The PDK used here is IHP SG13G2 with a modified .lib file: the timing, capacitance and power values were changed, while the .lef, .gds and wire RC files are unchanged. All results below are for the modified .lib, and differ from what the original PDK gives.

`src/rtl/rv_pkg.sv`:
```
// Shared RV32I sequencer definitions: state encoding, NOP, default width, opcode classes.
package rv_pkg;

   localparam int unsigned XlenDefault = 32;

   // addi x0, x0, 0
   localparam logic [31:0] Nop = 32'h0000_0013;

   // Major opcode classes shared with the decoder
   localparam logic [6:0] OpcLoad   = 7'b0000011;
   localparam logic [6:0] OpcStore  = 7'b0100011;
   localparam logic [6:0] OpcOpImm  = 7'b0010011;
   localparam logic [6:0] OpcOp     = 7'b0110011;
   localparam logic [6:0] OpcBranch = 7'b1100011;
   localparam logic [6:0] OpcJal    = 7'b1101111;
   localparam logic [6:0] OpcJalr   = 7'b1100111;
   localparam logic [6:0] OpcLui    = 7'b0110111;
   localparam logic [6:0] OpcAuipc  = 7'b0010111;

   typedef enum logic [2:0] {
      StFetch,
      StDecode,
      StExec,
      StMem,
      StWb,
      StHalt
   } seq_state_e;

endpackage

```
`src/rtl/seq_pc.sv`:
```
// Program counter: reset-vector load, next-PC select and branch-target alignment check.
module seq_pc
   import rv_pkg::*;
#(
   parameter int unsigned    XLEN     = XlenDefault,
   parameter logic [XLEN-1:0] RESET_PC = '0
) (
   input  logic            clk_i,
   input  logic            rst_ni,
   input  logic            adv_i,
   input  logic            branch_taken_i,
   input  logic [XLEN-1:0] branch_target_i,
   output logic [XLEN-1:0] pc_o,
   output logic            misaligned_o
);

   logic [XLEN-1:0] pc_q;
   logic [XLEN-1:0] pc_d;

   // Taken targets must be word aligned; a misaligned one stops the core
   always_comb begin
      misaligned_o = branch_taken_i && (branch_target_i[1:0] != 2'b00);
      pc_d         = branch_taken_i ? branch_target_i : pc_q + XLEN'(4);
   end

   // PC only moves when an instruction retires
   always_ff @(posedge clk_i or negedge rst_ni) begin
      if (!rst_ni) begin
         pc_q <= RESET_PC;
      end else if (adv_i) begin
         pc_q <= pc_d;
      end
   end

   assign pc_o = pc_q;

endmodule

```
`src/rtl/mc_sequencer.sv`:
```
// Multi-cycle fetch/decode/execute/memory/write-back sequencer for the RV32I core.
module mc_sequencer
   import rv_pkg::*;
#(
   parameter int unsigned     XLEN     = XlenDefault,
   parameter logic [XLEN-1:0] RESET_PC = '0,
   parameter int unsigned     CNT_W    = 32
) (
   input  logic             clk_i,
   input  logic             rst_ni,
   output logic             imem_req_o,
   output logic [XLEN-1:0]  imem_addr_o,
   input  logic             imem_ready_i,
   input  logic [31:0]      imem_rdata_i,
   output logic [31:0]      instr_o,
   input  logic             dec_w_enable_i,
   input  logic             dec_is_load_i,
   input  logic             dec_is_store_i,
   input  logic             dec_illegal_i,
   input  logic [XLEN-1:0]  alu_y_i,
   input  logic             branch_taken_i,
   input  logic [XLEN-1:0]  branch_target_i,
   input  logic [XLEN-1:0]  rs2_data_i,
   output logic             dmem_req_o,
   output logic             dmem_we_o,
   output logic [XLEN-1:0]  dmem_addr_o,
   output logic [XLEN-1:0]  dmem_wdata_o,
   input  logic             dmem_ready_i,
   input  logic [XLEN-1:0]  dmem_rdata_i,
   output logic             rf_we_o,
   output logic [XLEN-1:0]  rf_wdata_o,
   output logic [XLEN-1:0]  pc_o,
   output logic             retire_o,
   output logic [CNT_W-1:0] retired_o,
   output logic             halted_o
);

   seq_state_e       state_q;
   logic [31:0]      instr_q;
   logic [XLEN-1:0]  result_q;
   logic [CNT_W-1:0] retired_q;
   logic             misaligned;
   logic             wb_ok;

   assign wb_ok = (state_q == StWb) && !misaligned;

   seq_pc #(
      .XLEN     (XLEN),
      .RESET_PC (RESET_PC)
   ) u_seq_pc (
      .clk_i           (clk_i),
      .rst_ni          (rst_ni),
      .adv_i           (wb_ok),
      .branch_taken_i  (branch_taken_i),
      .branch_target_i (branch_target_i),
      .pc_o            (pc_o),
      .misaligned_o    (misaligned)
   );

   // Per-instruction state machine with instruction, result and retire-count registers
   always_ff @(posedge clk_i or negedge rst_ni) begin
      if (!rst_ni) begin
         state_q   <= StFetch;
         instr_q   <= Nop;
         result_q  <= '0;
         retired_q <= '0;
      end else begin
         case (state_q)
            StFetch: begin
               if (imem_ready_i) begin
                  instr_q <= imem_rdata_i;
                  state_q <= StDecode;
               end
            end
            StDecode: state_q <= dec_illegal_i ? StHalt : StExec;
            StExec: begin
               result_q <= alu_y_i;
               state_q  <= (dec_is_load_i || dec_is_store_i) ? StMem : StWb;
            end
            StMem: begin
               if (dmem_ready_i) begin
                  if (dec_is_load_i) begin
                     result_q <= dmem_rdata_i;
                  end
                  state_q <= StWb;
               end
            end
            StWb: begin
               if (misaligned) begin
                  state_q <= StHalt;
               end else begin
                  retired_q <= retired_q + CNT_W'(1);
                  state_q   <= StFetch;
               end
            end
            StHalt:  state_q <= StHalt;
            default: state_q <= StHalt;
         endcase
      end
   end

   // Handshake and write-back controls decoded from state; reset masks the fetch request
   always_comb begin
      imem_req_o   = (state_q == StFetch) && rst_ni;
      imem_addr_o  = pc_o;
      dmem_req_o   = (state_q == StMem);
      dmem_we_o    = (state_q == StMem) && dec_is_store_i;
      dmem_addr_o  = result_q;
      dmem_wdata_o = rs2_data_i;
      rf_we_o      = wb_ok && dec_w_enable_i && !dec_is_store_i;
      rf_wdata_o   = result_q;
      retire_o     = wb_ok;
      halted_o     = (state_q == StHalt);
   end

   assign instr_o   = instr_q;
   assign retired_o = retired_q;

endmodule
```
`config.mk`:
```
export PLATFORM = ihp-sg13g2
export DESIGN_NAME = mc_sequencer
export DESIGN_NICKNAME = d
export VERILOG_FILES = /design/src/rtl/rv_pkg.sv /design/src/rtl/seq_pc.sv /design/src/rtl/mc_sequencer.sv
export SDC_FILE = /design/constraint.sdc
export NUM_CORES = 1
export LEC_CHECK = 0
export BUFFER_PORTS_ARGS = -buffer_cell sg13g2_buf_4
export CAP_MARGIN = 40
export CORE_MARGIN = 24
export CORE_UTILIZATION = 25
export CTS_CLUSTER_DIAMETER = 50
export CTS_CLUSTER_SIZE = 4
export DETAILED_ROUTE_END_ITERATION = 8
export LIB_FILES = /design/modified/sg13g2_stdcell_typ_1p20V_25C.lib
export MAX_ROUTING_LAYER = Metal4
export PLACE_DENSITY = 0.48
export SKIP_LAST_GASP = 1
export SLEW_MARGIN = 15
export SYNTH_ARGS = -nofsm -noshare
export SYNTH_HDL_FRONTEND = slang
export SYNTH_HIERARCHICAL = 1
export SYNTH_SLANG_ARGS = --single-unit
```
`constraint.sdc`:
```
create_clock -name clk_i -period 2.59 [get_ports clk_i]
set_input_delay 0.3885 -clock clk_i [delete_from_list [all_inputs] [get_ports clk_i]]
set_output_delay 0.3885 -clock clk_i [all_outputs]
set_load 0.005 [all_outputs]
```
`ihp-sg13g2_excerpts/config.mk`:
```
# Some lines of ihp-sg13g2/config.mk
# A value set with ?= is a default, which the design's own settings replace.
export DONT_USE_CELLS += \
sg13g2_lgcp_1 \
sg13g2_sighold \
sg13g2_slgcp_1 \
sg13g2_dfrbp_2
export CORE_MARGIN ?= 17.5
export PLACE_DENSITY ?= 0.65
export MIN_ROUTING_LAYER    ?= Metal2
export MAX_ROUTING_LAYER    ?= Metal5
```
`ihp-sg13g2_excerpts/tech.lef`:
```
# Some lines of ihp-sg13g2/lef/sg13g2_tech.lef
LAYER Metal2
  TYPE ROUTING ;
  DIRECTION VERTICAL ;
  PITCH 0.48 ;
  WIDTH 0.20 ;
END Metal2
LAYER Metal3
  TYPE ROUTING ;
  DIRECTION HORIZONTAL ;
  PITCH 0.42 ;
  WIDTH 0.20 ;
END Metal3
LAYER Metal4
  TYPE ROUTING ;
  DIRECTION VERTICAL ;
  PITCH 0.48 ;
  WIDTH 0.20 ;
END Metal4
LAYER Metal5
  TYPE ROUTING ;
  DIRECTION HORIZONTAL ;
  PITCH 0.42 ;
  WIDTH 0.20 ;
END Metal5
# Some lines of ihp-sg13g2/lef/sg13g2_stdcell.lef
SITE CoreSite
  CLASS CORE ;
  SIZE 0.48 BY 3.78 ;
END CoreSite
```
`ihp-sg13g2_excerpts/setRC.tcl`:
```
# Some lines of ihp-sg13g2/setRC.tcl
# kohm/um and pF/um, for estimates until the routed wires are extracted.
set_layer_rc -layer Metal2 -resistance 2.53519E-03 -capacitance 1.69121E-04
set_layer_rc -layer Metal3 -resistance 1.54329E-03 -capacitance 1.82832E-04
set_layer_rc -layer Metal4 -resistance 6.31424E-04 -capacitance 1.66454E-04
set_layer_rc -layer Metal5 -resistance 6.84051E-04 -capacitance 8.57431E-05
set_wire_rc -signal -resistance 2.07259E-03 -capacitance 1.73072E-04
set_wire_rc -clock -resistance 2.48603E-03 -capacitance 1.44812E-04
```
`ihp-sg13g2_excerpts/modified/cells.lib`:
```
/* Modified .lib (not the original IHP SG13G2 values) */
/* Excerpt of the modified library that the flow read. Cells: for some kinds of gate, the type with
   the most total area after synthesis of run 1. It also covers part of the worst setup path after
   layout of run 1. Some of that path's arcs have their delay table, with only the index points near
   the path's slews and loads. The other tables are samples, cut to their first index points. Other
   cells, attributes and tables are omitted. */
/* /design/modified/sg13g2_stdcell_typ_1p20V_25C.lib (modified) */
library (sg13g2_stdcell_typ_1p20V_25C) {
  delay_model : table_lookup;
  capacitive_load_unit (1,pf);
  leakage_power_unit : "1pW";
  time_unit : "1ns";
  voltage_unit : "1V";
  nom_voltage : 1.2;
  power_lut_template (POWER_7x7ds1) {
    variable_1 : input_transition_time;
    variable_2 : total_output_net_capacitance;
  }
  lu_table_template (TIMING_DELAY_7x7ds1) {
    variable_1 : input_net_transition;
    variable_2 : total_output_net_capacitance;
  }
  power_lut_template (passive_POWER_7x1ds1) {
    variable_1 : input_transition_time;
  }
  cell (sg13g2_a21oi_1) {
    area : 9.072;
    cell_leakage_power : 223.23;
    pin (Y) {
      direction : "output";
      function : "!((A1*A2)+B1)";
      timing () {
        related_pin : "A1";
        timing_sense : negative_unate;
        timing_type : combinational;
        cell_rise (TIMING_DELAY_7x7ds1) {
          index_1 ("0.0186, 0.0966, 0.174");
          index_2 ("0.001, 0.0234, 0.039");
          values ( \
            "0.0445647, 0.169768, 0.255299", \
            "0.0690154, 0.200604, 0.286538", \
            "0.0823998, 0.226529, 0.313557" \
          );
        }
      }
    }
    pin (A1) {
      direction : "input";
      capacitance : 0.00343587;
      rise_capacitance : 0.00340395;
      fall_capacitance : 0.00346779;
    }
    pin (A2) {
      direction : "input";
      capacitance : 0.00347642;
      rise_capacitance : 0.00352923;
      fall_capacitance : 0.0034236;
    }
    pin (B1) {
      direction : "input";
      capacitance : 0.00328125;
      rise_capacitance : 0.00336163;
      fall_capacitance : 0.00320088;
    }
  }
  cell (sg13g2_and4_1) {
    area : 14.5152;
    cell_leakage_power : 253.688;
    pin (X) {
      direction : "output";
      function : "(A*B*C*D)";
      timing () {
        related_pin : "A";
        timing_sense : positive_unate;
        timing_type : combinational;
        cell_rise (TIMING_DELAY_7x7ds1) {
          index_1 ("0.0186, 0.0966");
          index_2 ("0.001, 0.0234, 0.039");
          values ( \
            "0.124023, 0.214348, 0.264018", \
            "0.156807, 0.24788, 0.297461" \
          );
        }
      }
    }
    pin (A) {
      direction : "input";
      capacitance : 0.00324658;
      rise_capacitance : 0.00322827;
      fall_capacitance : 0.0032649;
    }
    pin (B) {
      direction : "input";
      capacitance : 0.00341923;
      rise_capacitance : 0.00346646;
      fall_capacitance : 0.00337199;
    }
    pin (C) {
      direction : "input";
      capacitance : 0.00341293;
      rise_capacitance : 0.00347291;
      fall_capacitance : 0.00335295;
    }
    pin (D) {
      direction : "input";
      capacitance : 0.00342384;
      rise_capacitance : 0.00349675;
      fall_capacitance : 0.00335091;
    }
  }
  cell (sg13g2_buf_1) {
    area : 7.2576;
    cell_leakage_power : 296.753;
    pin (X) {
      direction : "output";
      function : "A";
      internal_power () {
        related_pin : "A";
        rise_power (POWER_7x7ds1) {
          index_1 ("0.0186, 0.0966, 0.174");
          index_2 ("0.001, 0.0234");
          values ( \
            "0.00468582, 0.00502202", \
            "0.0044633, 0.00473887", \
            "0.00449445, 0.00469661" \
          );
        }
      }
    }
    pin (A) {
      direction : "input";
      capacitance : 0.00212759;
      rise_capacitance : 0.00215517;
      fall_capacitance : 0.00210001;
    }
  }
  cell (sg13g2_buf_4) {
    area : 14.5152;
    pin (X) {
      direction : "output";
      function : "A";
      timing () {
        related_pin : "A";
        timing_sense : positive_unate;
        timing_type : combinational;
        cell_rise (TIMING_DELAY_7x7ds1) {
          index_1 ("0.0966, 0.174, 0.3294");
          index_2 ("0.001, 0.0936");
          values ( \
            "0.119316, 0.200715", \
            "0.150593, 0.234614", \
            "0.197177, 0.286886" \
          );
        }
      }
    }
    pin (A) {
      direction : "input";
      capacitance : 0.00348002;
      rise_capacitance : 0.00362765;
      fall_capacitance : 0.0033324;
    }
  }
  cell (sg13g2_dfrbpq_1) {
    area : 48.9888;
    cell_leakage_power : 939.349;
    pin (Q) {
      direction : "output";
      function : "IQ";
      timing () {
        related_pin : "CLK";
        timing_sense : non_unate;
        timing_type : rising_edge;
        cell_rise (TIMING_DELAY_7x7ds1) {
          index_1 ("0.0186, 0.0966");
          index_2 ("0.001, 0.0234, 0.039");
          values ( \
            "0.153186, 0.217125, 0.259575", \
            "0.190005, 0.254508, 0.297071" \
          );
        }
      }
    }
    pin (CLK) {
      direction : "input";
      capacitance : 0.0026035;
      rise_capacitance : 0.00279119;
      fall_capacitance : 0.00238453;
      internal_power () {
        rise_power (passive_POWER_7x1ds1) {
          index_1 ("0.0186, 0.0966");
          values ( \
            "0.00938978, 0.00906142" \
          );
        }
      }
    }
    pin (D) {
      direction : "input";
      capacitance : 0.00133444;
      rise_capacitance : 0.00132496;
      fall_capacitance : 0.00134394;
    }
    pin (RESET_B) {
      direction : "input";
      capacitance : 0.00478146;
      rise_capacitance : 0.00479079;
      fall_capacitance : 0.00477368;
    }
    ff (IQ,IQN) {
      clear : "RESET_B'";
      clocked_on : "CLK";
      next_state : "D";
    }
  }
  cell (sg13g2_inv_1) {
    area : 5.4432;
    cell_leakage_power : 114.666;
    pin (Y) {
      direction : "output";
      function : "!(A)";
      timing () {
        related_pin : "A";
        timing_sense : negative_unate;
        timing_type : combinational;
        cell_rise (TIMING_DELAY_7x7ds1) {
          index_1 ("0.0966, 0.174");
          index_2 ("0.0234, 0.039");
          values ( \
            "0.159224, 0.215427", \
            "0.201288, 0.264046" \
          );
        }
      }
    }
    pin (A) {
      direction : "input";
      capacitance : 0.00332624;
      rise_capacitance : 0.00338627;
      fall_capacitance : 0.00326622;
    }
  }
  cell (sg13g2_mux2_1) {
    area : 18.144;
    cell_leakage_power : 376.899;
    pin (X) {
      direction : "output";
      function : "(!S*A0)+(S*A1)";
      timing () {
        related_pin : "A0";
        timing_sense : positive_unate;
        timing_type : combinational;
        cell_rise (TIMING_DELAY_7x7ds1) {
          index_1 ("0.0186, 0.0966");
          index_2 ("0.001, 0.0234, 0.039");
          values ( \
            "0.0590995, 0.111927, 0.145133", \
            "0.0856657, 0.138743, 0.172021" \
          );
        }
      }
    }
    pin (A0) {
      direction : "input";
      capacitance : 0.00380935;
      rise_capacitance : 0.00386752;
      fall_capacitance : 0.00375117;
    }
    pin (A1) {
      direction : "input";
      capacitance : 0.00395192;
      rise_capacitance : 0.00400985;
      fall_capacitance : 0.00389398;
    }
    pin (S) {
      direction : "input";
      capacitance : 0.00691892;
      rise_capacitance : 0.00698233;
      fall_capacitance : 0.00685552;
    }
  }
  cell (sg13g2_nand2_1) {
    area : 7.2576;
    cell_leakage_power : 176.303;
    pin (Y) {
      direction : "output";
      function : "!(A*B)";
      timing () {
        related_pin : "A";
        timing_sense : negative_unate;
        timing_type : combinational;
        cell_fall (TIMING_DELAY_7x7ds1) {
          index_1 ("0.0966, 0.174");
          index_2 ("0.001, 0.0234");
          values ( \
            "0.0592829, 0.185471", \
            "0.0736654, 0.225342" \
          );
        }
      }
    }
    pin (A) {
      direction : "input";
      capacitance : 0.00271277;
      rise_capacitance : 0.00275198;
      fall_capacitance : 0.00267357;
    }
    pin (B) {
      direction : "input";
      capacitance : 0.00279943;
      rise_capacitance : 0.00291027;
      fall_capacitance : 0.00268859;
    }
  }
  cell (sg13g2_nor2_1) {
    area : 7.2576;
    cell_leakage_power : 181.602;
    pin (Y) {
      direction : "output";
      function : "!(A+B)";
      timing () {
        related_pin : "B";
        timing_sense : negative_unate;
        timing_type : combinational;
        cell_rise (TIMING_DELAY_7x7ds1) {
          index_1 ("0.0186, 0.0966, 0.174");
          index_2 ("0.001, 0.0234, 0.039");
          values ( \
            "0.0301271, 0.142701, 0.21928", \
            "0.0495706, 0.17271, 0.249374", \
            "0.0600731, 0.200982, 0.27874" \
          );
        }
      }
    }
    pin (A) {
      direction : "input";
      capacitance : 0.00377044;
      rise_capacitance : 0.0037351;
      fall_capacitance : 0.00380578;
    }
    pin (B) {
      direction : "input";
      capacitance : 0.00361963;
      rise_capacitance : 0.00371103;
      fall_capacitance : 0.00352822;
    }
  }
  cell (sg13g2_o21ai_1) {
    area : 9.072;
    cell_leakage_power : 212.755;
    pin (Y) {
      direction : "output";
      function : "!((A1+A2)*B1)";
      timing () {
        related_pin : "A1";
        timing_sense : negative_unate;
        timing_type : combinational;
        cell_rise (TIMING_DELAY_7x7ds1) {
          index_1 ("0.0186, 0.0966, 0.174");
          index_2 ("0.001, 0.0234, 0.039");
          values ( \
            "0.0534732, 0.178902, 0.264787", \
            "0.0762786, 0.204826, 0.290938", \
            "0.0911072, 0.227012, 0.313439" \
          );
        }
      }
      internal_power () {
        related_pin : "B1";
        rise_power (POWER_7x7ds1) {
          index_1 ("0.0186, 0.0966");
          index_2 ("0.001, 0.0234");
          values ( \
            "0.00122556, 0.00159721", \
            "0.00111457, 0.0014264" \
          );
        }
      }
    }
    pin (A1) {
      direction : "input";
      capacitance : 0.00377614;
      rise_capacitance : 0.00387988;
      fall_capacitance : 0.00367239;
    }
    pin (A2) {
      direction : "input";
      capacitance : 0.00374147;
      rise_capacitance : 0.00395084;
      fall_capacitance : 0.0035321;
    }
    pin (B1) {
      direction : "input";
      capacitance : 0.00359479;
      rise_capacitance : 0.00369557;
      fall_capacitance : 0.003494;
    }
  }
  cell (sg13g2_or2_1) {
    area : 9.072;
    cell_leakage_power : 230.939;
    pin (X) {
      direction : "output";
      function : "(A+B)";
      timing () {
        related_pin : "A";
        timing_sense : positive_unate;
        timing_type : combinational;
        cell_rise (TIMING_DELAY_7x7ds1) {
          index_1 ("0.0186, 0.0966");
          index_2 ("0.001, 0.0234, 0.039");
          values ( \
            "0.0462207, 0.10032, 0.135935", \
            "0.0766949, 0.131223, 0.166881" \
          );
        }
      }
    }
    pin (A) {
      direction : "input";
      capacitance : 0.00229594;
      rise_capacitance : 0.00228715;
      fall_capacitance : 0.00230472;
    }
    pin (B) {
      direction : "input";
      capacitance : 0.00213632;
      rise_capacitance : 0.00218453;
      fall_capacitance : 0.0020881;
    }
  }
  cell (sg13g2_xnor2_1) {
    area : 14.5152;
    cell_leakage_power : 249.302;
    pin (Y) {
      direction : "output";
      function : "!(A^B)";
      timing () {
        related_pin : "A";
        timing_sense : non_unate;
        timing_type : combinational;
        cell_rise (TIMING_DELAY_7x7ds1) {
          index_1 ("0.0186, 0.0966");
          index_2 ("0.001, 0.0234, 0.039");
          values ( \
            "0.056028, 0.192007, 0.284637", \
            "0.0843959, 0.22514, 0.318145" \
          );
        }
      }
    }
    pin (A) {
      direction : "input";
      capacitance : 0.00668993;
      rise_capacitance : 0.00672943;
      fall_capacitance : 0.00665043;
    }
    pin (B) {
      direction : "input";
      capacitance : 0.00605509;
      rise_capacitance : 0.00608044;
      fall_capacitance : 0.00602974;
    }
  }
}
```
(results with the modified .lib)
# Word level (Yosys, flattened, before mapping)
# Index checks and enable logic that the tools add are counted.
[word_totals]
reg_bits = 131
word_cells = 42
[op_classes]
n_addsub = 2
eq_ne = 8
n_mux = 10
n_bitwise = 1
n_reduce_logical = 16
[ops]
columns = ["op", "count"]
rows = [
  ["$mux W32", 3],
  ["$pmux W32 S2", 1],
  ["$add A32 B1 Y32 const B", 1],
  ["$add A32 B3 Y32 const B", 1],
  ["$mux W3", 5],
  ["$pmux W3 S5", 1],
  ["$eq A3 B2 Y1 const B", 2],
  ["$eq A3 B3 Y1 const B", 2],
  ["$logic_and A1 B1 Y1", 6],
  ["$reduce_and A2 Y1", 3],
  ["$ne A2 B2 Y1 const B", 2],
  ["$reduce_bool A2 Y1", 2],
  ["$eq A3 B1 Y1 const B", 1],
  ["$logic_not A3 Y1", 1],
  ["$reduce_and A3 Y1", 1],
  ["$logic_not A1 Y1", 2],
  ["$ne A2 B1 Y1 const B", 1],
  ["$logic_or A1 B1 Y1", 1],
  ["$not A1 Y1", 1],
]

# Depth between registers and ports, before layout
# Gate-level depths: netlist of run 1.
[depth]
depth_word = 6
ltp_mapped = 12

# Hierarchy
# The synthesis of run 1 kept the hierarchy.
[modules_own_cells]
columns = ["mod", "instances", "cells_per_inst", "area_per_inst_um2", "seq_area_each_um2"]
rows = [
  ["mc_sequencer", 1, 489, 8770.8, 4849.9],
  ["seq_pc", 1, 261, 3704.7, 1567.6],
]

# Least setup slack after synthesis of run 1
# No wires, ideal clock.
[synth_path]
path_type = "input -> register"
start = "in branch_taken_i"
end = "reg u_seq_pc.pc_q[13] (netlist: u_seq_pc/pc_o[13])"
arrival_ps = 1803
path_slack_ps = 659
path_stages = 11
cell_sequence = "buf_1 -> buf_1 -> o21ai_1 -> inv_1 -> nor2_1 -> nand2_1 -> inv_1 -> buf_1 -> buf_1 -> buf_1 -> a22oi_1"
[synth_via]
elab_chain_len = 3
word_cells_on_any_way = 4
[synth_rtl]
columns = ["item", "line", "rtl"]
rows = [
  ["from (decl)", "mc_sequencer.sv:21", "input logic branch_taken_i,"],
  ["$logic_and A1 B1 Y1", "seq_pc.sv:22", "misaligned_o = branch_taken_i && (branch_target_i[1:0] != 2'b00);"],
  ["named net misaligned", "mc_sequencer.sv:42", "logic misaligned;"],
  ["$logic_not A1 Y1", "mc_sequencer.sv:45", "assign wb_ok = (state_q == StWb) && !misaligned;"],
  ["$logic_and A1 B1 Y1", "mc_sequencer.sv:45", ""],
  ["named net retire_o", "mc_sequencer.sv:33", "output logic retire_o,"],
  ["to (signal assigned)", "seq_pc.sv:31", "pc_q <= pc_d;"],
  ["to (decl)", "seq_pc.sv:17", "logic [XLEN-1:0] pc_q;"],
]
# The timed path passes the listed nets, and every way through them passes these cells.
# A chain may end at the register's enable or synchronous reset.

# Worst setup path after layout of run 1
[layout_path]
start = "in branch_target_i[1]"
end = "out retire_o"
[layout_via]
elab_chain_len = 4
[layout_rtl]
columns = ["item", "line", "rtl"]
rows = [
  ["from (decl)", "mc_sequencer.sv:22", "input logic [XLEN-1:0] branch_target_i,"],
  ["$reduce_bool A2 Y1", "seq_pc.sv:22", ""],
  ["$logic_and A1 B1 Y1", "seq_pc.sv:22", ""],
  ["named net misaligned", "mc_sequencer.sv:42", ""],
  ["$logic_not A1 Y1", "mc_sequencer.sv:45", ""],
  ["$logic_and A1 B1 Y1", "mc_sequencer.sv:45", ""],
  ["to (decl)", "mc_sequencer.sv:33", ""],
]
# The timed path passes the listed nets, and every way through them passes these cells.

# The excerpt's cells in the synthesized netlist of run 1
[synth_cells_by_type]
columns = ["cell_type", "count", "area_um2"]
rows = [
  ["dfrbpq_1", 131, 6417.5],
  ["buf_1", 130, 943.5],
  ["o21ai_1", 91, 825.6],
  ["mux2_1", 43, 780.2],
  ["nand2_1", 64, 464.5],
  ["xnor2_1", 27, 391.9],
  ["nor2_1", 32, 232.2],
  ["a21oi_1", 17, 154.2],
  ["and4_1", 10, 145.2],
  ["or2_1", 11, 99.8],
  ["inv_1", 18, 98.0],
  ["buf_4", 1, 14.5],
  ["types not in the excerpt (22)", 175, 1908.4],
  ["total", 750, 12475.4],
]

# Cell delays on the worst setup path of the routed design of run 1
# With extracted wires. A load is pins plus wire; the timer also models wire resistance, so a delay can differ from the table's value at that load.
[layout_path_start]
path_type = "input -> output"
input_arrival_ns = 0.3885
[layout_path_arcs]
columns = ["cell_type", "pins", "edge_in_out", "input_wire_delay_ns", "in_slew_ns", "fanout", "load_cap_pF", "cell_delay_ns", "out_arrival_ns"]
rows = [
  ["buf_4", "A to X", "fall to fall", 0.0002, 0.0004, 2, 0.0102, 0.0636, 0.4524],
  ["o21ai_1", "A1 to Y", "fall to rise", 0.0001, 0.0234, 1, 0.0172, 0.1453, 0.5978],
  ["inv_1", "A to Y", "rise to fall", 0.0004, 0.1574, 2, 0.0065, 0.0896, 0.6878],
  ["nor2_1", "B to Y", "fall to rise", 0.0000, 0.0615, 3, 0.0118, 0.0978, 0.7856],
  ["nand2_1", "A to Y", "rise to fall", 0.0001, 0.0990, 3, 0.0133, 0.1294, 0.9151],
  ["inv_1", "A to Y", "fall to rise", 0.0000, 0.1075, 7, 0.0378, 0.2172, 1.1324],
  ["buf_1", "A to X", "rise to rise", 0.0013, 0.2052, 7, 0.0364, 0.2257, 1.3593],
  ["buf_4", "A to X", "rise to rise", 0.0012, 0.1638, 1, 0.0088, 0.1535, 1.5140],
]
[layout_path_end]
arrival_ns = 1.5141
required_ns = 2.2015
path_slack_ns = 0.6874

(results with the modified .lib)
==> results of run 1 <==
==> cells by family after synthesis <==
group | Yosys count | synth area share (%)
flip-flops | 131 | 51.4
AND/OR/NAND/NOR | 263 | 19.5
XOR/XNOR | 32 | 3.72
AO/OA/AOI/OAI | 126 | 9.57
buffers and inverters | 154 | 9.35
multiplexers | 44 | 6.41
==> power groups by stage <==
stage	clock network [W]	logic [W]	registers, W
after floorplan	0	0.00108	0.00355
after global placement	0	0.00254	0.00373
after detailed placement	0	0.00253	0.00373
after CTS	0.00230	0.00255	0.00372
after global routing	0.00241	0.00275	0.00381
final	0.00226	0.00248	0.00370
==> sequential cells by signal (all words and copies together), names as in the netlist <==
name,cells
retired_o,32
dmem_addr_o,32
u_seq_pc/pc_o,32
instr_o,32
state_q,3
==> routing by layer <==
layer	GRT usage, %	vias to the layer above	share of wire [%]
Metal5	-	-	0
Metal4	0.0235	0	0.47
Metal3	12.5	60	51
Metal2	15.0	2957	49
Metal1	-	3247	-
==> per-stage QoR <==
stage / area [um^2] / instances / util [%] / total power, W
6_report: 18400 / 1083 / 37.6 / 0.00845
5_1_grt: 18400 / 1083 / 37.6 / 0.00897
4_1_cts: 18400 / 1083 / 37.6 / 0.00857
3_3_place_gp: 16900 / 1031 / 34.5 / 0.00627
2_1_floorplan: 12500 / 750 / - / 0.00463
3_5_place_dp: 16900 / 1031 / 34.5 / 0.00626
==> area by class of cell <==
cell class	count	area share, %
multi-input cells	465	26.6
inverters	18	0.533
repair buffers	417	29.7
flip-flops and latches	131	34.9
clock buffers	52	8.33
==> cells in the mapped netlist (3+ instances only) <==
library cell       n
sg13g2_dfrbpq_1  131
sg13g2_buf_1     130
sg13g2_o21ai_1    91
sg13g2_nand2_1    64
sg13g2_mux2_1     43
sg13g2_nand2b_1   40
sg13g2_nand3_1    32
sg13g2_nor2_1     32
sg13g2_xnor2_1    27
sg13g2_inv_1      18
sg13g2_a21oi_1    17
sg13g2_nor3_1     17
sg13g2_nand4_1    15
sg13g2_or2_1      11
sg13g2_a22oi_1    10
sg13g2_and4_1     10
sg13g2_and2_1      9
sg13g2_nor4_1      9
sg13g2_nand3b_1    7
sg13g2_a21o_1      6
sg13g2_and3_1      6
sg13g2_xor2_1      5
sg13g2_nor4_2      4
sg13g2_or4_1       3
==> critical path, stage by stage <==
cell and delay, ns:
sg13g2_buf_4 0.06, sg13g2_o21ai_1 0.15, sg13g2_inv_1 0.09, sg13g2_nor2_1 0.10
sg13g2_nand2_1 0.13, sg13g2_inv_1 0.22, sg13g2_buf_1 0.23, sg13g2_buf_4 0.15
==> cells in the final DEF (no fill, tap or decap), drive strengths merged, types with 7 or more instances in the layout <==
cell,count
mux2,44
inv,18
nand2,64
nor3,17
or2,12
a21oi,17
dfrbpq,131
nor2,32
nand4,15
and4,10
nand3b,7
nor4,13
a22oi,10
xnor2,27
nand3,32
o21ai,91
buf,469
nand2b,40
and2,9
==> path summary, 6_finish.rpt <==
path / from / to / slack, ns / cells after the start
worst max-delay path: branch_target_i[1] / retire_o / 0.69 / 8
worst min-delay path: imem_rdata_i[0] / instr_o[0] / 0.15 / 2
worst max register to register: u_seq_pc/pc_o[10] / u_seq_pc/pc_o[31] / 0.89 / 5
worst min register to register: instr_o[0] / instr_o[0] / 0.28 / 2
max in group asynchronous: rst_ni / instr_o[7] / 1.53 / 5
min in group asynchronous: rst_ni / retired_o[1] / 0.21 / 1
==> results.sh, run 1 <==
export IMPL_outcome="finished, violations left"
export IMPL_violations_in_the_final_reports="fanout limit"
export IMPL_setup_worst_path_class="input port to primary output"
export IMPL_final_period_minus_worst_setup_slack_ns=1.90
export IMPL_hold_worst_slack_ns=0.147
export IMPL_routedLengthmetal2_um=18800
export IMPL_post_place_worst_slack_ns=0.478
export IMPL_synth_top_flop_cell="sg13g2_dfrbpq_1"
export IMPL_maxClockFrequency_ghz=0.526
export IMPL_grt_start_max_net_pins=17
export IMPL_rows=58
export IMPL_max_slew_margin_rel_pct=81.8
export IMPL_clockPowerShare_pct=26.7
export IMPL_number_of_instances_in_the_synthesized_netlist=750
export IMPL_number_of_antenna_violations_at_the_first_check_in_global_routing=0
export IMPL_p_int_w=0.00611
export IMPL_tns_ns=0
export IMPL_syn_to_final_growth_pct=47.4
export IMPL_worstHoldPathType="input port to flip-flop"
export IMPL_p_seq_share_pct=43.9
export IMPL_unrepaired_setup_endpoints_after_global_routing="no"
export IMPL_initial_utilization_pct=25.5
export IMPL_design_core_area_um2=48900
export IMPL_synth_ff_latch_count=131
export IMPL_die_area_um2=73700
export IMPL_via_per_inst=5.78
export IMPL_drv_fanout=1
export IMPL_ctsHtreeMaxLevel=5
export IMPL_seq_area_frac_synth_pct=51.4
export IMPL_sw_frac_of_total_pct=27.6
export IMPL_drive_above_1_share_pct=36.6
export IMPL_globalRoute_totalOverflow=0
export IMPL_power_share_combinational_pct=29.4
export IMPL_avgRoutedWirePerCell_um=35.7
export IMPL_firstDrtPassIters=4
export IMPL_cts_inserted_buffers=49
export IMPL_max_cap_violations=0
export IMPL_total_metal4_wirelength_after_detailed_routing_um=183
export IMPL_dp_final_hpwl_um=32000
export IMPL_finalSetupViolCount=0
export IMPL_insertedDiodeCount=0
export IMPL_metal3RoutedLength_um=19700
export IMPL_finalWeightedCongestion=0.781
export IMPL_die_wd_um=271
export IMPL_finalCritPeriodShare_pct=73.5
export IMPL_fillers=3091
export IMPL_timing_max_transition_violations_final=0
export IMPL_synthesis_area_per_instance_um2=16.6
export IMPL_vias_in_the_first_global_route=6923
export IMPL_grt_pass1_wl_um=55600
export IMPL_well_tap_count=0
export IMPL_pin_count=399
export IMPL_tritoncts="done"
export IMPL_syn_num_nets=919
export IMPL_yosys_area_top_type="sg13g2_dfrbpq_1"
export IMPL_drt_total_wl_um=38700
export IMPL_drt_iter0_drc=273
export IMPL_critical_path_peak_fanout=7
export IMPL_cts_hold_fix_buffers=0
export IMPL_dr_total_vias=6264
export IMPL_ant_nets=0
export IMPL_ys_warnings_count=4
export IMPL_finalHoldViolations=0
export IMPL_p_switching_w=0.00233
export IMPL_cell_variety_after_synth=34
export IMPL_global_router_s_overall_resource_usage_pct=9.45
export IMPL_setup_slack_ns=0.687
export IMPL_synthesis_area_um2=12500
export IMPL_skew_ns=0.0164
export IMPL_power_per_cell_area_nw_per_um2=459
export IMPL_setup_worst_path_start_class="input port"
export IMPL_clkLatencyLatePin_ns=0.39
export IMPL_cts_root_buf="sg13g2_buf_8"
export IMPL_post_synth_main_area_contributors="sg13g2_dfrbpq_1 (51%), sg13g2_buf_1 (7.6%), sg13g2_o21ai_1 (6.6%)"
export IMPL_worst_slew_pin_slew_ns=0.455
export IMPL_cts_buffer_depth=3
export IMPL_fp_dieH_um=271
export IMPL_yosys_area_top_type_share_pct=51.4
export IMPL_critPathArrivalTime_ns=1.51
export IMPL_layout_nets=1251
export IMPL_cts_sinks=131
export IMPL_postCtsResizedCells=0
export IMPL_critical_path_endpoint_type="primary output"
export IMPL_portBuffers=334
export IMPL_cts_post_setup_buffers_inserted=0
export IMPL_multi_input_area_um2=4890
export IMPL_irDropWorstVdd_uv=6230
export IMPL_worst_ep_required_time_ns=2.20
export IMPL_static_leakage_power_nw=4860
export IMPL_path_clk_slew_ns=0.02
export IMPL_drc=0
export IMPL_seqCellArea_um2=6420
Note: power is estimated with default switching activity, not from simulation.
==> inputs of run 2 (changes only) <==
--- a/config.mk
+++ b/config.mk
@@ -5,6 +5,7 @@
 export SDC_FILE = /design/constraint.sdc
 export NUM_CORES = 1
 export LEC_CHECK = 0
+export ABC_AREA = 1
 export BUFFER_PORTS_ARGS = -buffer_cell sg13g2_buf_4
 export CAP_MARGIN = 40
 export CORE_MARGIN = 24
@@ -14,7 +15,7 @@
 export DETAILED_ROUTE_END_ITERATION = 8
 export LIB_FILES = /design/modified/sg13g2_stdcell_typ_1p20V_25C.lib
 export MAX_ROUTING_LAYER = Metal4
-export PLACE_DENSITY = 0.48
+export PLACE_DENSITY = 0.51
 export SKIP_LAST_GASP = 1
 export SLEW_MARGIN = 15
 export SYNTH_ARGS = -nofsm -noshare
==> constraint.sdc (replaced) <==
create_clock -name clk_i -period 1.5 [get_ports clk_i]
set_input_delay 0.225 -clock clk_i [delete_from_list [all_inputs] [get_ports clk_i]]
set_output_delay 0.225 -clock clk_i [all_outputs]
set_load 0.005 [all_outputs]
(results with the modified .lib)
==> run 2 against run 1 <==
  * The run ends with fanout limit, setup timing unresolved
  * Synthesized cell count increased by 1.9%
  * Die area decreased by 3.8%
  * Area after synthesis down 4.6%
  * Final cell count rose by 16%
  * Via count up 7.2%
  * Global-route usage increased by 0.28 points
  * Critical path type is now flip-flop to flip-flop
  * Critical endpoint is now u_seq_pc/pc_o[31]
  * Highest routed layer unchanged
==> results.sh, run 2 <==
export IMPL_outcome="finished, violations left"
export IMPL_violations_in_the_final_reports="fanout limit, setup timing"
export IMPL_setup_worst_path_start_class="flip-flop"
export IMPL_critPathSlowestCell="sg13g2_nand4_1"
export IMPL_drive_above_1_share_pct=39.0
export IMPL_insertedDiodeCount=0
export IMPL_finalCritPeriodShare_pct=146
export IMPL_die_area_um2=70900
export IMPL_final_cell_mix="sg13g2_buf_4 (340), sg13g2_buf_1 (139), sg13g2_dfrbpq_1 (124), sg13g2_o21ai_1 (98), sg13g2_nor2_1 (85)"
export IMPL_syn_num_nets=933
export IMPL_cell_variety_after_synth=23
export IMPL_critical_path_peak_fanout=4
export IMPL_die_wd_um=266
export IMPL_path_clk_slew_ns=0.03
export IMPL_timing_rr_start="u_seq_pc/pc_o[3]"
export IMPL_fp_dieH_um=266
export IMPL_rows=57
export IMPL_cts_inserted_buffers=49
export IMPL_layout_nets=1423
export IMPL_vias_in_the_first_global_route=7350
export IMPL_cells_traversed_along_the_worst_timing_path="nand2_2 > nor3_2 > nand4_1 > nor3_2 > nand3_1 > buf_1 > nor3_2 > nand3_1 > nor3_2 > nand3_1 > nor3_2 > nand3_1 > nor3_2 > nand3_1 > nor2b_1 > o21ai_1"
export IMPL_max_cap_violations=0
export IMPL_skew_ns=0.00925
export IMPL_critical_path_max_stage_delay_ns=0.21
export IMPL_complex_gate_fraction_of_the_synthesized_area_pct=13.7
export IMPL_worst_r2r_setup_slack_ns=-0.69
export IMPL_number_of_antenna_violations_at_the_first_check_in_global_routing=0
export IMPL_dp_cells=1133
export IMPL_p_seq_share_pct=41.5
export IMPL_maxClockFrequency_ghz=0.457
export IMPL_syn_to_final_growth_pct=67.9
export IMPL_seqCellArea_um2=6430
export IMPL_sw_frac_of_total_pct=28.3
export IMPL_worst_hold_startpoint="imem_rdata_i[31]"
export IMPL_dr_total_vias=6717
export IMPL_drt_total_wl_um=39200
export IMPL_pin_count=399
export IMPL_drt_iter0_drc=231
export IMPL_most_frequent_cell_on_critical_path="sg13g2_nor3_2"
export IMPL_grt_pass1_wl_um=55500
export IMPL_instances_no_fill=1257
export IMPL_worst_ep_required_time_ns=1.76
export IMPL_synth_comb_area_leader="simple AND/OR/NAND/NOR gates"
export IMPL_reg2reg_depth=16
export IMPL_clockPowerShare_pct=26.2
export IMPL_crit_reg2reg_capture="u_seq_pc/pc_o[31]"
export IMPL_number_of_instances_in_the_synthesized_netlist=764
export IMPL_design_core_area_um2=47000
export IMPL_dp_final_hpwl_um=31600
export IMPL_cts_root_buf="sg13g2_buf_8"
export IMPL_seq_area_frac_synth_pct=53.9
export IMPL_p_int_w=0.0108
export IMPL_drv_fanout=1
export IMPL_ctsHtreeMaxLevel=5
export IMPL_synth_top_cells_by_count="sg13g2_dfrbpq_1 (131), sg13g2_buf_1 (119), sg13g2_o21ai_1 (98), sg13g2_nor2_1 (92), sg13g2_inv_1 (86)"
export IMPL_initial_utilization_pct=25.4
export IMPL_final_period_minus_worst_setup_slack_ns=2.19
export IMPL_drc=0
export IMPL_well_tap_count=0
export IMPL_p_switching_w=0.00425
export IMPL_ys_warnings_count=4
export IMPL_post_synth_xor_area_fraction_pct=1.59
export IMPL_finalSetupViolCount=24
export IMPL_synth_top_flop_cell="sg13g2_dfrbpq_1"
export IMPL_worst_slew_pin_slew_ns=0.242
export IMPL_irDropWorstVdd_uv=11100
export IMPL_firstDrtPassIters=4
export IMPL_power_per_cell_area_nw_per_um2=752
export IMPL_synthSimpleGateAreaFrac_pct=15.2
export IMPL_cts_buffer_depth=3
export IMPL_grt_start_max_net_pins=17
export IMPL_static_leakage_power_nw=4420
export IMPL_power_share_combinational_pct=32.3
export IMPL_critical_path_endpoint_type="flip-flop"
export IMPL_global_router_s_overall_resource_usage_pct=9.74
export IMPL_yosys_cell_count_top_type="sg13g2_dfrbpq_1"
export IMPL_setup_worst_path_class="flip-flop to flip-flop"
export IMPL_yosys_area_top_type_share_pct=53.9
export IMPL_synth_mux_area_share_pct=4.42
export IMPL_critical_path_n_buffers_inverters=1
export IMPL_finalWeightedCongestion=0.723
export IMPL_portBuffers=334
export IMPL_post_place_worst_slack_ns=-0.573
export IMPL_globalRoute_totalOverflow=0
export IMPL_via_per_inst=5.34
export IMPL_post_synth_main_area_contributors="sg13g2_dfrbpq_1 (54%), sg13g2_o21ai_1 (7.5%), sg13g2_buf_1 (7.3%)"
export IMPL_fillers=2853
export IMPL_multi_input_area_um2=4240
export IMPL_tritoncts="done"
export IMPL_unrepaired_setup_endpoints_after_global_routing="yes"
export IMPL_path_delay_family="simple AND/OR/NAND/NOR gates"
export IMPL_layout_cells_most_common="sg13g2_buf_4"
export IMPL_max_slew_margin_rel_pct=90.4
export IMPL_finalHoldViolations=0
export IMPL_synth_ff_latch_count=131
export IMPL_sink_of_the_worst_hold_path="instr_o[31]"
export IMPL_synthesis_area_per_instance_um2=15.6
export IMPL_critPathArrivalTime_ns=2.45
export IMPL_timing_max_transition_violations_final=0
export IMPL_yosys_area_top_type="sg13g2_dfrbpq_1"
export IMPL_cts_sinks=131
export IMPL_avgRoutedWirePerCell_um=31.2
export IMPL_clkLatencyLatePin_ns=0.39
export IMPL_synthesis_area_um2=11900
export IMPL_ant_nets=0
export IMPL_worstHoldPathType="input port to flip-flop"
export IMPL_min_path_cells=2
export IMPL_setup_slack_ns=-0.690
## run 2: cell types whose count changed in the layout (fill, tap and decap cells not counted), moves of 18 or more
cell	change
sg13g2_buf_1	+59
sg13g2_inv_1	+51
sg13g2_nand2b_1	-39
sg13g2_nor2_1	+53
sg13g2_a22oi_1	+23
sg13g2_a21oi_1	+18
sg13g2_dlygate4sd3_1	+46
## run 2: area by class of cell
type / instances / share of cell area (%)
Timing Repair Buffer: 558 / 36.3
Sequential cell: 131 / 32.2
Multi-Input combinational cell: 428 / 21.2
Clock buffer: 54 / 7.74
Inverter: 86 / 2.62
## run 2: cell families (layout without fill, tap and decap cells)
kind of cell / Yosys count / count (layout)
compound gates: 173 / 173
xor+xnor: 13 / 13
buf+inv: 205 / 698
flops: 131 / 131
mux: 29 / 29
simple gates: 213 / 213
## run 2: power by group through the flow
stage	sequential, W	combinational, W	clock (W)
after CTS	0.00622	0.00484	0.00400
after floorplan	0.00613	0.00168	0
final	0.00623	0.00486	0.00394
after global routing	0.00636	0.00531	0.00417
after detailed placement	0.00625	0.00472	0
after global placement	0.00622	0.00476	0
## run 2: worst max-delay path by stage
stage | cells past startpoint | endpoint | slack, ns | from
global route | 16 | u_seq_pc/pc_o[31] | -0.88 | u_seq_pc/pc_o[4]
detailed placement | 15 | u_seq_pc/pc_o[31] | -0.57 | u_seq_pc/pc_o[3]
global placement | 15 | u_seq_pc/pc_o[31] | -0.49 | u_seq_pc/pc_o[3]
CTS | 15 | u_seq_pc/pc_o[31] | -0.58 | u_seq_pc/pc_o[4]
floorplan | 15 | u_seq_pc/pc_o[31] | -1.01 | u_seq_pc/pc_o[3]
finish | 16 | u_seq_pc/pc_o[31] | -0.69 | u_seq_pc/pc_o[3]
## run 2: timing repair
action | in CTS | in global routing
pin swaps | 8 | 18
endpoints found under the hold margin | 36 | 9
setup buffers | 53 | 18
hold buffers | 36 | 10
gates resized for setup | 18 | 33
setup endpoints to repair | 30 | 43
## run 2: layer usage
layer   GRT usage, %  wire (um)
Metal5             -          0
Metal4         0.197        575
Metal3          11.8      18400
Metal2          16.7      20200
## run 2: metrics by stage
step                power (W)  util (%)  setup TNS (ns)  area (um^2)  hold WS [ns]
global route           0.0158      42.6          -13.50        20000      0.000277
detailed placement     0.0110      36.9          -11.61        17300         0.277
floorplan             0.00781         -          -11.96        12000         0.264
CTS                    0.0151      42.3           -9.88        19900      0.000417
finish                 0.0150      42.6           -8.73        20000        0.0221
global placement       0.0110      36.8          -10.23        17300         0.274
==> inputs of run 3 (changes only) <==
--- a/config.mk
+++ b/config.mk
@@ -5,7 +5,6 @@
 export SDC_FILE = /design/constraint.sdc
 export NUM_CORES = 1
 export LEC_CHECK = 0
-export ABC_AREA = 1
 export BUFFER_PORTS_ARGS = -buffer_cell sg13g2_buf_4
 export CAP_MARGIN = 40
 export CORE_MARGIN = 24
@@ -15,7 +14,7 @@
 export DETAILED_ROUTE_END_ITERATION = 8
 export LIB_FILES = /design/modified/sg13g2_stdcell_typ_1p20V_25C.lib
 export MAX_ROUTING_LAYER = Metal4
-export PLACE_DENSITY = 0.51
+export PLACE_DENSITY = 0.5
 export SKIP_LAST_GASP = 1
 export SLEW_MARGIN = 15
 export SYNTH_ARGS = -nofsm -noshare
(results with the modified .lib)
==> run 3 against run 2 <==
  * The run ends with fanout limit unresolved
  * Sequential share of layout area up 0.33 points
  * Design area fell by 1.1%
  * Clock skew rose by 0.0099 ns
  * Critical endpoint is now dmem_we_o
  * Highest routed layer unchanged
==> results.sh, run 3 (synthesis gave the netlist of run 1 again) <==
export IMPL_avgRoutedWirePerCell_um=34.0
export IMPL_clkLatencyLatePin_ns=0.39
export IMPL_critical_path_n_buffers_inverters=4
export IMPL_cells_traversed_along_the_worst_timing_path="buf_8 > nand3b_1 > buf_8 > buf_4 > nor2_1 > buf_4"
export IMPL_initial_utilization_pct=25.5
export IMPL_drv_fanout=1
export IMPL_cts_buffer_depth=3
export IMPL_path_delay_family="buffers and inverters"
export IMPL_critical_path_endpoint_type="primary output"
export IMPL_violations_in_the_final_reports="fanout limit"
export IMPL_setup_worst_path_class="flip-flop to primary output"
export IMPL_path_clk_slew_ns=0.03
export IMPL_insertedDiodeCount=0
export IMPL_drt_iter0_drc=314
export IMPL_final_cell_mix="sg13g2_buf_4 (339), sg13g2_dfrbpq_1 (128), sg13g2_buf_1 (110), sg13g2_o21ai_1 (91), sg13g2_nand2_1 (63)"
export IMPL_irDropWorstVdd_uv=14900
export IMPL_final_period_minus_worst_setup_slack_ns=1.43
export IMPL_global_router_s_overall_resource_usage_pct=9.85
export IMPL_design_core_area_um2=48900
export IMPL_unrepaired_setup_endpoints_after_global_routing="yes"
export IMPL_fp_dieH_um=271
export IMPL_finalSetupViolCount=0
export IMPL_worst_slew_pin_slew_ns=0.301
export IMPL_layout_nets=1356
export IMPL_outcome="finished, violations left"
export IMPL_drive_above_1_share_pct=37.5
export IMPL_fillers=2985
export IMPL_well_tap_count=0
export IMPL_critPathSlowestCell="sg13g2_dfrbpq_2"
export IMPL_dp_cells=1089
export IMPL_timing_rr_start="u_seq_pc/pc_o[12]"
export IMPL_power_share_combinational_pct=32.2
export IMPL_finalWeightedCongestion=0.809
export IMPL_skew_ns=0.0191
export IMPL_drc=0
export IMPL_p_switching_w=0.00420
export IMPL_crit_path_start="state_q[2]"
export IMPL_die_wd_um=271
export IMPL_dp_final_hpwl_um=32900
export IMPL_syn_to_final_growth_pct=58.4
export IMPL_cts_sinks=131
export IMPL_grt_pass1_wl_um=58000
export IMPL_tritoncts="done"
export IMPL_setup_worst_path_start_class="flip-flop"
export IMPL_p_seq_share_pct=41.7
export IMPL_via_per_inst=5.54
export IMPL_globalRoute_totalOverflow=0
export IMPL_number_of_antenna_violations_at_the_first_check_in_global_routing=0
export IMPL_firstDrtPassIters=4
export IMPL_timing_max_transition_violations_final=0
export IMPL_vias_in_the_first_global_route=7320
export IMPL_clockPowerShare_pct=26.1
export IMPL_total_metal4_wirelength_after_detailed_routing_um=201
export IMPL_die_area_um2=73700
export IMPL_rows=58
export IMPL_worst_ep_required_time_ns=1.27
export IMPL_drt_total_wl_um=40400
export IMPL_grt_start_max_net_pins=17
export IMPL_sw_frac_of_total_pct=27.9
export IMPL_cts_inserted_buffers=49
export IMPL_worstHoldPathType="input port to flip-flop"
export IMPL_ant_nets=0
export IMPL_post_place_worst_slack_ns=-0.163
export IMPL_tns_ns=0
export IMPL_finalCritPeriodShare_pct=95.6
export IMPL_setup_slack_ns=0.0660
export IMPL_cts_root_buf="sg13g2_buf_8"
export IMPL_critPathArrivalTime_ns=1.21
export IMPL_finalHoldViolations=0
export IMPL_maxClockFrequency_ghz=0.697
export IMPL_portBuffers=334
export IMPL_metal3RoutedLength_um=21600
export IMPL_layout_cells_most_common="sg13g2_buf_4"
export IMPL_max_cap_violations=0
export IMPL_power_per_cell_area_nw_per_um2=761
export IMPL_critical_path_max_stage_delay_ns=0.21
export IMPL_routedLengthmetal2_um=18600
export IMPL_worst_hold_startpoint="branch_target_i[17]"
export IMPL_critical_path_peak_fanout=7
export IMPL_max_slew_margin_rel_pct=88.0
export IMPL_static_leakage_power_nw=4750
export IMPL_pin_count=399
export IMPL_p_int_w=0.0108
export IMPL_dr_total_vias=6583
export IMPL_instances_no_fill=1188
export IMPL_ctsHtreeMaxLevel=5
==> run 3: changes by cell type in the layout (fill, tap and decap cells not counted), moves of 16 or more <==
cell | previous run | this run
sg13g2_nor2_1 | 85 | 31
sg13g2_buf_1 | 139 | 110
sg13g2_nand2b_1 | 1 | 40
sg13g2_xnor2_1 | 11 | 27
sg13g2_a21oi_1 | 35 | 17
sg13g2_nor3_2 | 16 | 0
sg13g2_inv_1 | 69 | 16
sg13g2_a22oi_1 | 33 | 10
==> run 3: path summary, 6_finish.rpt <==
check | endpoint | slack, ns | cells after the start
min in group asynchronous | u_seq_pc/pc_o[7] | 0.18 | 2
hold reg to reg | instr_o[1] | 0.27 | 2
setup / recovery | dmem_we_o | 0.07 | 6
max in group asynchronous | instr_o[27] | 0.83 | 3
setup reg to reg | u_seq_pc/pc_o[28] | 0.07 | 7
hold / removal | u_seq_pc/pc_o[17] | 0.03 | 3
==> run 3: per-stage QoR <==
stage	cell area, um^2	util [%]	hold slack, ns	total power, W
after global placement	17500	35.7	0.267	0.0110
after detailed placement	17500	35.7	0.270	0.0111
after global routing	19800	40.4	0.00311	0.0160
after CTS	19600	40.1	0.00212	0.0152
final	19800	40.4	0.0264	0.0150
after floorplan	12600	-	0.257	0.00800
==> run 3: power by group through the flow <==
| stage | Clock [W] | Sequential, W | Combinational [W] |
|---|---|---|---|
| floorplan | 0 | 0.00613 | 0.00187 |
| global placement | 0 | 0.00630 | 0.00474 |
| detailed placement | 0 | 0.00631 | 0.00475 |
| CTS | 0.00402 | 0.00629 | 0.00486 |
| global route | 0.00420 | 0.00643 | 0.00532 |
| finish | 0.00392 | 0.00627 | 0.00484 |
==> run 3: worst register-to-register path: stages (launching register included) <==
cell             delay (ns)
sg13g2_dfrbpq_1        0.21
sg13g2_nand4_1         0.14
sg13g2_buf_2           0.15
sg13g2_or4_1           0.23
sg13g2_buf_1           0.12
sg13g2_nor3_1          0.20
sg13g2_and4_1          0.23
sg13g2_nor4_1          0.04
==> run 3: what timing repair did <==
item / CTS / global route
setup buffers: 7 / 7
pin swaps: 1 / 5
endpoints found under the hold margin: 32 / 2
hold buffers: 32 / 2
resized for setup: 11 / 6
endpoints found under the setup margin: 4 / 13
==> run 3: final cells by class <==
class | count | area [um^2] | area share [%]
repair buffers | 522 | 6790 | 34.4
flip-flops and latches | 131 | 6420 | 32.5
multi-input cells | 465 | 4910 | 24.9
clock buffers | 52 | 1530 | 7.75
inverters | 18 | 105 | 0.533
==> run 3: layer usage <==
layer	track usage [%]	part of all wire (%)	vias to the layer above
Metal1	-	-	3462
Metal2	14.9	46	3071
Metal3	13.6	53	50
Metal4	0.0587	0.50	0
Metal5	-	0	-
